===== config.mk =====
export PLATFORM = asap7
export DESIGN_NAME = dcache_controller
export DESIGN_NICKNAME = d
export VERILOG_FILES = /design/src/rtl/dcache_controller.sv
export SDC_FILE = /design/constraint.sdc
export NUM_CORES = 1
export LEC_CHECK = 0
export BUFFER_PORTS_ARGS = -buffer_cell BUFx2_ASAP7_75t_R
export CORE_ASPECT_RATIO = 1.25
export CORE_MARGIN = 0.5
export CORE_UTILIZATION = 50
export CORNER = WC
export DETAILED_ROUTE_END_ITERATION = 8
export PLACE_DENSITY = 0.8
export SYNTH_ARGS = -nofsm -noshare
export SYNTH_HDL_FRONTEND = slang
export SYNTH_SLANG_ARGS = --single-unit

===== constraint.sdc =====
# times in ps, capacitances in fF
create_clock -name clock -period 1090 [get_ports clock]
set_clock_uncertainty 10 [all_clocks]
set_input_delay 109 -clock clock [delete_from_list [all_inputs] [get_ports clock]]
set_output_delay 109 -clock clock [all_outputs]
set_load 5 [all_outputs]

===== src/rtl/dcache_controller.sv =====
// Direct-mapped write-back data cache between a CPU load/store port and a block-wide memory.
// A miss writes back a dirty victim, refills the line, then replays the held request as a hit.
module dcache_controller #(
  parameter int TAG_W    = 3,
  parameter int INDEX_W  = 3,
  parameter int OFFSET_W = 2,
  parameter int DATA_W   = 8,
  localparam int ADDR_W  = TAG_W + INDEX_W + OFFSET_W,
  localparam int BLOCK_W = DATA_W << OFFSET_W
) (
  input  logic                     clock,
  input  logic                     reset,
  input  logic                     read,
  input  logic                     write,
  input  logic [ADDR_W-1:0]        address,
  input  logic [DATA_W-1:0]        writedata,
  output logic [DATA_W-1:0]        readdata,
  output logic                     busywait,
  output logic                     mem_read,
  output logic                     mem_write,
  output logic [TAG_W+INDEX_W-1:0] mem_address,
  output logic [BLOCK_W-1:0]       mem_writedata,
  input  logic [BLOCK_W-1:0]       mem_readdata,
  input  logic                     mem_busywait,
  output logic [1:0]               dbg_state
);

  localparam int LINES = 1 << INDEX_W;

  typedef enum logic [1:0] {
    IDLE      = 2'd0,
    MEM_WRITE = 2'd1,
    MEM_READ  = 2'd2,
    UPDATE    = 2'd3
  } state_t;

  state_t               state_q, state_d;
  logic                 seen_busy_q, seen_busy_d;
  logic [LINES-1:0]     valid_q, dirty_q;
  logic [TAG_W-1:0]     tag_q  [LINES];
  logic [BLOCK_W-1:0]   data_q [LINES];

  logic [TAG_W-1:0]     addr_tag;
  logic [INDEX_W-1:0]   addr_idx;
  logic [OFFSET_W-1:0]  addr_off;
  logic                 hit;
  logic                 cpu_wr_en;
  logic                 fill_en;
  logic [DATA_W-1:0]    sel_byte;

  assign addr_tag  = address[ADDR_W-1 -: TAG_W];
  assign addr_idx  = address[OFFSET_W +: INDEX_W];
  assign addr_off  = address[OFFSET_W-1:0];
  assign hit       = valid_q[addr_idx] && (tag_q[addr_idx] == addr_tag);
  assign sel_byte  = data_q[addr_idx][int'(addr_off)*DATA_W +: DATA_W];
  assign dbg_state = state_q;

  // Handshakes: the CPU holds read/write (and address) until it sees busywait low, and the
  // access completes in that cycle. Toward memory, mem_read/mem_write stay high until
  // mem_busywait has been seen high and then observed low at a clock edge.
  always_comb begin
    state_d       = state_q;
    busywait      = 1'b0;
    mem_read      = 1'b0;
    mem_write     = 1'b0;
    mem_address   = '0;
    mem_writedata = '0;
    readdata      = '0;
    cpu_wr_en     = 1'b0;
    fill_en       = 1'b0;
    case (state_q)
      IDLE: begin
        if (read || write) begin
          if (hit) begin
            if (write) cpu_wr_en = 1'b1;
            else       readdata  = sel_byte;
          end else begin
            busywait = 1'b1;
            state_d  = (valid_q[addr_idx] && dirty_q[addr_idx]) ? MEM_WRITE : MEM_READ;
          end
        end
      end
      MEM_WRITE: begin
        busywait      = 1'b1;
        mem_write     = 1'b1;
        mem_address   = {tag_q[addr_idx], addr_idx};
        mem_writedata = data_q[addr_idx];
        if (seen_busy_q && !mem_busywait) state_d = MEM_READ;
      end
      MEM_READ: begin
        busywait    = 1'b1;
        mem_read    = 1'b1;
        mem_address = {addr_tag, addr_idx};
        if (seen_busy_q && !mem_busywait) state_d = UPDATE;
      end
      UPDATE: begin
        busywait = 1'b1;
        fill_en  = 1'b1;
        state_d  = IDLE;
      end
      default: state_d = IDLE;
    endcase
    // Remembers that the current transfer has started; cleared on every state change.
    seen_busy_d = ((state_q == MEM_WRITE) || (state_q == MEM_READ)) &&
                  (state_d == state_q) && (seen_busy_q || mem_busywait);
  end

  always_ff @(posedge clock or negedge reset) begin
    if (!reset) begin
      state_q     <= IDLE;
      seen_busy_q <= 1'b0;
      valid_q     <= '0;
      dirty_q     <= '0;
    end else begin
      state_q     <= state_d;
      seen_busy_q <= seen_busy_d;
      if (fill_en) begin
        valid_q[addr_idx] <= 1'b1;
        dirty_q[addr_idx] <= 1'b0;
      end else if (cpu_wr_en) begin
        dirty_q[addr_idx] <= 1'b1;
      end
    end
  end

  // Tags and data are qualified by valid, so they carry no reset.
  always_ff @(posedge clock) begin
    if (fill_en) begin
      data_q[addr_idx] <= mem_readdata;
      tag_q[addr_idx]  <= addr_tag;
    end else if (cpu_wr_en) begin
      data_q[addr_idx][int'(addr_off)*DATA_W +: DATA_W] <= writedata;
    end
  end

endmodule


==> results of run 1 <==
[worst paths after layout]
path	startpoint	to	slack, ps	cells after the start
max in group asynchronous	reset	dirty_q[6]	1015	2
min reg2reg	data_q[2][31]	data_q[2][31]	67	1
max reg2reg	valid_q[7]	data_q[7][16]	452	8
min	reset	valid_q[3]	13	2
max	address[2]	readdata[0]	195	10
min in group clock	address[6]	tag_q[4][1]	26	2
[logic make-up after synthesis]
kind of cell / after synthesis / synth area share
buffers and inverters: 273 / 0.0943
AOI/OAI and AO/OA: 544 / 0.363
DFF: 299 / 0.452
other: 1 / 0.000222
and+or+nand+nor: 197 / 0.0907
[routing by layer]
layer | global-route usage | up-vias | routed length (um)
M7 | 0 | - | 0
M6 | 0 | 0 | 0
M5 | 0.0165 | 2 | 80
M4 | 0.0464 | 116 | 793
M3 | 0.262 | 1259 | 2320
M2 | 0.312 | 7651 | 1580
M1 | - | 4833 | -
[where the power goes]
group	internal (mW)	switching, mW	leakage (nW)
clock	0.0990	0.0898	147
combinational	0.147	0.161	1200
sequential	0.489	0.0907	926
total	0.735	0.341	2270
[worst register-to-register path, stage by stage (launching register included)]
cell and delay, ps:
DFFASRHQNx1 104, NAND2x1 29, OA211x2 44, AO21x1 25, OR3x2 43, AND5x1 83
AND4x2 114, AOI22x1 100, OAI22x1 50
[area by class of cell]
| cell class | count | area [um2] |
|---|---|---|
| Inverter | 83 | 3.70 |
| Clock buffer | 25 | 6.44 |
| Multi-Input combinational cell | 741 | 89.3 |
| Tap cell | 162 | 4.72 |
| Tie cell | 19 | 0.831 |
| Fill cell | 1794 | 182 |
| Sequential cell | 299 | 88.9 |
| Timing Repair Buffer | 130 | 10.0 |
| Clock inverter | 5 | 0.714 |
[sequential cells by signal, indices dropped and copies added (netlist names)]
name / flops
data_q: 256
tag_q: 24
dirty_q: 8
valid_q: 8
dbg_state: 2
seen_busy_q: 1
[cells in the mapped netlist]
cell / instances
DFFHQNx1: 280
OAI22x1: 253
BUFx2: 169
AO32x1: 98
INVx1: 82
OA21x2: 45
AND2x2: 40
NAND2x1: 39
AO21x1: 36
NOR2x1: 29
AOI22x1: 27
OR3x1: 24
OA211x2: 22
OA22x2: 20
DFFASRHQNx1: 19
OR4x1: 19
OR2x2: 17
AND3x1: 14
BUFx3: 11
AO22x1: 10
AND4x1: 9
OA222x2: 8
OAI21x1: 8
AOI21x1: 7
AO221x1: 6
BUFx4f: 4
BUFx6f: 4
AND4x2: 3
AO33x2: 2
AOI211x1: 2
BUFx12f: 2
AND5x1: 1
INVx5: 1
NAND3x1: 1
OR3x2: 1
TIEHIx1: 1
==> metrics.md, run 1 <==
| Metric | Value |
|---|---|
| Vias in the first global route | roughly 12,000 |
| DR WL/cell | between 3 and 4 um |
| Total global-route track usage | 0.130 |
| WL final | 4780 um |
| Largest net degree at the start of global routing | 69 |
| Most common cell after layout, fill and taps aside | DFFHQNx1 |
| Die Width | ~19 um |
| # diodes | 0 |
| GP Congestion | between 0.6 and 0.7 |
| Htree depth | 1 |
| Setup WS post-layout | roughly 200 ps |
| Max incr delay on CP | roughly 110 ps |
| Synth top area share | 0.415 |
| CP endpoint kind | primary output |
| CTS root buf | BUFx8 |
| Area Growth Syn to Fin | 3.98% |
| Overflow after GRT | 0 |
| Ys Warns | 1 |
| Distinct cells, synth | 36 |
| First-pass GRT wire length | 7050 um |
| Top cell type by total area after synthesis | DFFHQNx1 |
| Post-CTS resize count | 0 |
| Post-Route Utilization | 0.530 |
| Top cells by area, synth | DFFHQNx1, OAI22x1, BUFx2 |
| Post-DP HPWL | approximately 3300 um |
| Fraction of layout cells with a size suffix above 1 | 0.246 |
| RSZ-0062 raised after global routing | false |
| Crit path max fanout | 40 |
| Commonest cells after routing, fill and taps aside | DFFHQNx1, OAI22x1, BUFx2 |
| Nets | 1,344 |
| TritonRoute pass-1 iters | 5 |
| LEAKAGE | 2270 nW |
| Critical path startpoint category | input port |
| Crit path time final | slightly below 900 ps |
| Worst Max-Slew Pin Slew | ~300 ps |
| CP Cell Sequence | BUFx3 -> INVx5 -> OR3x1 -> BUFx6f -> OAI22x1 -> OR4x1 -> OR2x2 -> OA211x2 -> OA21x2 -> BUFx2 |
| Sequential area share after synthesis | 0.452 |
| TritonCTS clock tree | done |
| Die extent in y | approximately 23 um |
| Area of the die | 434 um2 |
| Post-Synthesis Cell Area | 197 um2 |
| Crit share post-route | 0.821 |
| Vias per cell | around 9.5 |
| Port Buffers | ~100 |
| Cts hold-fix bufs | 2 |
| Post-route ant nets | 0 |
| Layout Cells excl Fill | approximately 1,500 |
| Slew headroom | 0.0854 |
| Hold crit path type | input port to async pin |
| CTS Buf Count | 17 |
| Worst IR Drop VDD | 1.88 mV |
| I/O pin count | between 100 and 150 |
| P per Cell Area | roughly 5300 nW/um2 |
| Initial Util | 0.509 |
| Max-cap viol count | 0 |
| CTS sink cnt | between 200 and 300 |
| Remaining DRCs | 0 |
| Clock transition at path regs | approximately 26 ps |
| Setup Buffers After CTS | 0 |
| Placed Area | 197 um2 |
| Number of buffers and inverters on the critical path | 4 |
| Vias post-DR | between 10,000 and 15,000 |
| Top Family by Delay on Critical Path | buffers and inverters |
| CP max-delay cell | OR3x1 |
| Total power | ~1.1 mW |
| CP Class | input port to primary output |
| CP required | between 900 and 1000 ps |
| Post-Synthesis Cells | approximately 1,300 |
| Insertion delay to the later sink of the worst-skew pair | 126 ps |
| Std-Cell Rows | between 80 and 90 |
| Syn_area_per_cell | 0.150 um2 |
| CP arrival | 776 ps |
| Iteration-0 DRC Markers | approximately 400 |
| Hold Fails Final Rpt | 0 |
| Placed insts | around 1,400 |
| Pre-CTS setup slack | 226 ps |
| Worst hold slack | approximately 13 ps |
| Design area | around 200 um2 |
| Setup TNS | 0 ps |
| Max frequency | between 1000 and 1500 MHz |
| Max-slew violation count | 0 |
| Flip-flop and latch count after synthesis | roughly 300 |
| Outcome | completed |
| Core box area | 386 um2 |
| Count of final setup violators | 0 |
| CTS Buffer Depth | 3 |
Power figures use the tool's default switching activity.
==> run 2, diff against run 1 <==
- clock period: 1090 -> 830 ps (I/O delays scaled with it)
==> metrics.md, run 2 (synthesis gave the netlist of run 1 again) <==
| Metric | Value |
|---|---|
| GP Congestion | ~0.58 |
| Post-DP HPWL | 3260 um |
| WL final | around 4800 um |
| Max-cap viol count | 0 |
| Die Width | roughly 19 um |
| Clock power share | 0.176 |
| Crit path max fanout | 33 |
| Crit path time final | about 760 ps |
| P per Cell Area | between 6000 and 7000 nW/um2 |
| RSZ-0062 raised after global routing | false |
| Max-slew violation count | 0 |
| Initial Util | 0.509 |
| Crit share post-route | 0.920 |
| Vias in the first global route | between 10,000 and 15,000 |
| Most common cell after layout, fill and taps aside | DFFHQNx1 |
| Register area | 88.9 um2 |
| Vias post-DR | about 14,000 |
| CP Class | flip-flop to primary output |
| Max incr delay on CP | roughly 140 ps |
| TritonRoute pass-1 iters | 4 |
| CTS Buf Count | 17 |
| Sw Share | 0.318 |
| Area Growth Syn to Fin | 4.74% |
| Setup TNS | 0 ps |
| Vias per cell | between 9 and 10 |
| Int Pwr | approximately 0.96 mW |
| Largest register FFs | 256 |
| Routed wl M4 | 807 um |
| Insertion delay to the later sink of the worst-skew pair | 124 ps |
| CP endpoint kind | primary output |
| Footprint of the multi-input gates | roughly 90 um2 |
| Worst IR Drop VDD | between 1.5 and 2 mV |
| Top Metal Used | M6 |
| I/O pin count | approximately 100 |
| Slew headroom | 0.248 |
| Htree depth | 1 |
| # diodes | 0 |
| Hold Fails Final Rpt | 0 |
| Commonest cells after routing, fill and taps aside | DFFHQNx1, OAI22x1, BUFx2 |
| Critical path startpoint category | flip-flop |
| Fraction of layout cells with a size suffix above 1 | 0.254 |
| Std-Cell Rows | a little over 80 |
| Overflow after GRT | 0 |
| Post-CTS resize count | 0 |
| First-pass GRT wire length | between 7000 and 8000 um |
| CP required | around 740 ps |
| Area of the die | around 430 um2 |
| LEAKAGE | 2300 nW |
| TritonCTS clock tree | done |
| CTS Buffer Depth | 3 |
| Die extent in y | 23.2 um |
| CTS sink cnt | between 200 and 300 |
| Register share of total power | 0.537 |
| CP Cell Sequence | INVx1 -> NAND2x1 -> INVx2 -> AND2x2 -> BUFx2 |
| Max frequency | 1310 MHz |
| Clock transition at path regs | 28 ps |
| Switch Pwr | around 0.45 mW |
| CP max-delay cell | INVx2 |
| Iteration-0 DRC Markers | ~480 |
| Count of final setup violators | 0 |
| Most flop-heavy register | data_q |
| Core box area | between 300 and 400 um2 |
| Setup Buffers After CTS | 0 |
| Routed wl M3 | about 2300 um |
| CP arrival | approximately 670 ps |
| Post-route ant nets | 0 |
| Cts hold-fix bufs | 4 |
| Nets | approximately 1,400 |
| Remaining DRCs | 0 |
| Worst Max-Slew Pin Slew | approximately 240 ps |
| M2 wire length | 1570 um |
| Total power | roughly 1.4 mW |
| Port Buffers | about 100 |
| Number of fill cells | roughly 1,700 |
| Top flop regs | data_q (256), tag_q (24) |
| Hold crit path type | input port to flip-flop |
| DR WL/cell | around 3.2 um |
| Outcome | completed |
| CTS root buf | BUFx8 |
| Largest net degree at the start of global routing | between 50 and 60 |
| Comb power frac | 0.287 |
| Total global-route track usage | 0.130 |
-- run 2: worst max-delay path, delay by kind of cell, from the launching register on --
family        cells  cell delay [ps]
flops             1              113
buf+inv           3              228
simple gates      2              189
-- run 2: power groups by stage --
stage          clock network (mW)  registers, mW  logic [mW]
2_1_floorplan                   0          0.760       0.376
3_3_place_gp                    0          0.770       0.396
3_5_place_dp                    0          0.772       0.400
4_1_cts                     0.247          0.761       0.403
5_1_grt                     0.256          0.770       0.423
6_report                    0.249          0.762       0.407
-- run 2: per-layer routing --
layer	vias to the layer above	GRT usage
M7	-	0
M6	0	0
M5	6	0.0194
M4	112	0.0503
M3	1254	0.258
M2	7581	0.311
M1	4862	-
-- run 2: layout make-up --
type / instances / area share
multi-input cells: 741 / 0.433
clock inverters: 8 / 0.00538
tie cells: 19 / 0.00403
well taps: 162 / 0.0229
flip-flops and latches: 299 / 0.431
repair buffers: 145 / 0.0550
inverters: 83 / 0.0180
clock buffers: 21 / 0.0301
-- run 2: metrics by stage --
stage	instances	hold WS (ps)	area, um2	worst slack [ps]	utilization
2_1_floorplan	1332	44.8	198	195	-
3_3_place_gp	1445	65.7	198	123	0.514
3_5_place_dp	1445	66.3	198	119	0.514
4_1_cts	1478	1.56	206	79.1	0.534
5_1_grt	1478	1.53	206	52.5	0.534
6_report	1478	1.02	206	66.8	0.534
-- run 2: path summary, 6_finish.rpt --
kind,startpoint,end,slack (ps),cells after the start
max,dbg_state[0],mem_writedata[8],67,5
min,address[7],tag_q[0][2],1,2
max reg2reg,tag_q[1][0],data_q[6][18],211,8
min reg2reg,data_q[2][5],data_q[2][5],67,1
max in group asynchronous,reset,valid_q[2],759,3
min in group asynchronous,reset,seen_busy_q,8,3
==> run 3, diff against run 2 <==
- RECOVER_POWER: not set -> 25
==> metrics.md, run 3 (synthesis gave the netlist of run 1 again) <==
| Metric | Value |
|---|---|
| Hold Fails Final Rpt | 4 |
| Max frequency | between 1000 and 1500 MHz |
| First-pass GRT wire length | 7040 um |
| R2R setup slack | 165 ps |
| Commonest cells after routing, fill and taps aside | DFFHQNx1, OAI22x1, BUFx2 |
| Area of the die | roughly 430 um2 |
| Largest net degree at the start of global routing | 53 |
| Htree depth | 1 |
| GP Congestion | 0.583 |
| Insertion delay to the later sink of the worst-skew pair | between 100 and 150 ps |
| Post-DP HPWL | roughly 3300 um |
| Slew headroom | 0.250 |
| I/O pin count | 104 |
| Worst hold slack | -0.799 ps |
| CP required | 737 ps |
| Nets | roughly 1,400 |
| Failing checks | negative hold slack |
| Outcome | finished, violations left |
| CTS Buf Count | 17 |
| Die Width | around 19 um |
| Fraction of layout cells with a size suffix above 1 | 0.252 |
| Total global-route track usage | 0.130 |
| Vias post-DR | between 10,000 and 15,000 |
| Cts hold-fix bufs | 4 |
| Iteration-0 DRC Markers | 439 |
| RSZ-0062 raised after global routing | false |
| Std-Cell Rows | 81 |
| Vias in the first global route | 11,900 |
| CP Class | flip-flop to primary output |
| CTS sink cnt | 299 |
| CP Cell Sequence | INVx1 -> NAND2x1 -> INVx2 -> AND2x2 -> BUFx2 |
| Count of final setup violators | 0 |
| CTS Buffer Depth | 3 |
| Vias per cell | 9.36 |
| Worst IR Drop VDD | 1.96 mV |
| Top flop regs | data_q (256), tag_q (24) |
| LEAKAGE | 2290 nW |
| Die extent in y | around 23 um |
| Initial Util | 0.509 |
| TritonCTS clock tree | done |
| WL final | 4800 um |
| Area Growth Syn to Fin | 4.71% |
| Clock transition at path regs | ~28 ps |
| Setup TNS | 0 ps |
| CP arrival | between 600 and 700 ps |
| Post-CTS resize count | 0 |
| Core box area | a little under 400 um2 |
| Most common cell after layout, fill and taps aside | DFFHQNx1 |
| Remaining DRCs | 0 |
| # diodes | 0 |
| Post-route ant nets | 0 |
| TritonRoute pass-1 iters | 4 |
| Largest register FFs | roughly 260 |
| P per Cell Area | approximately 6900 nW/um2 |
| Number of fill cells | between 1,500 and 2,000 |
| Max-cap viol count | 0 |
| CP max-delay cell | INVx2 |
| Max incr delay on CP | ~140 ps |
| Port Buffers | 103 |
| Max-slew violation count | 0 |
| Crit path max fanout | 33 |
| Total power | 1.42 mW |
| CTS root buf | BUFx8 |
| Critical path startpoint category | flip-flop |
| Most flop-heavy register | data_q |
| Crit share post-route | 0.917 |
| Setup Buffers After CTS | 0 |
| CP endpoint kind | primary output |
| Worst Max-Slew Pin Slew | roughly 240 ps |
| DR WL/cell | 3.25 um |
| Overflow after GRT | 0 |
| Hold crit path type | input port to flip-flop |
| Crit path time final | roughly 760 ps |
## run 3: changes by cell type in the layout (fill, tap and decap cells not counted)
cell / change
AND4x1: +2
AND4x2: -2
BUFx2: +1
BUFx3: -1
## run 3: critical path: cells and delay by family, from the launching register on
kind / cells / cell delay, ps
AND/OR/NAND/NOR: 2 / 189
flip-flops: 1 / 113
buffers and inverters: 3 / 228
## run 3: cell type report
type | instances | area [um2] | share of cell area
Inverter | 83 | 3.70 | 0.0180
Clock buffer | 21 | 6.21 | 0.0301
Clock inverter | 8 | 1.11 | 0.00538
Sequential cell | 299 | 88.9 | 0.431
Timing Repair Buffer | 145 | 11.3 | 0.0549
Tap cell | 162 | 4.72 | 0.0229
Multi-Input combinational cell | 741 | 89.3 | 0.433
Tie cell | 19 | 0.831 | 0.00403
## run 3: where the power goes
| group | switching [mW] | total, mW | internal, mW |
|---|---|---|---|
| combinational | 0.212 | 0.407 | 0.193 |
| sequential | 0.119 | 0.762 | 0.642 |
| clock | 0.119 | 0.249 | 0.129 |
| total | 0.451 | 1.42 | 0.964 |
## run 3: worst paths after layout
| kind | from | endpoint | depth (start not counted) |
|---|---|---|---|
| worst max-delay path | dbg_state[0] | mem_writedata[8] | 5 |
| worst min-delay path | address[7] | tag_q[0][2] | 2 |
| worst max register to register | tag_q[1][0] | data_q[0][30] | 8 |
| worst min register to register | data_q[2][31] | data_q[2][31] | 1 |
| max in group asynchronous | reset | valid_q[2] | 3 |
| min in group asynchronous | reset | seen_busy_q | 3 |
## run 3: metrics by stage
step            util  setup slack, ps  hold WS [ps]  cells  cell area [um2]
2_1_floorplan      -              195          44.8   1332              198
3_3_place_gp   0.514              123          65.7   1445              198
3_5_place_dp   0.514              119          66.3   1445              198
4_1_cts        0.534             79.1          1.56   1478              206
5_1_grt        0.533             52.5          1.53   1478              206
6_report       0.533             68.5        -0.799   1478              206
## run 3: per-layer routing
metal | GRT usage | part of all wire | wire length (um) | vias to the layer above
M7 | 0 | 0 | 0 | -
M6 | 0 | 0.00021 | 1 | 0
M5 | 0.0194 | 0.017 | 80 | 4
M4 | 0.0503 | 0.17 | 830 | 97
M3 | 0.258 | 0.48 | 2330 | 1292
M2 | 0.311 | 0.33 | 1560 | 7574
M1 | - | - | - | 4862
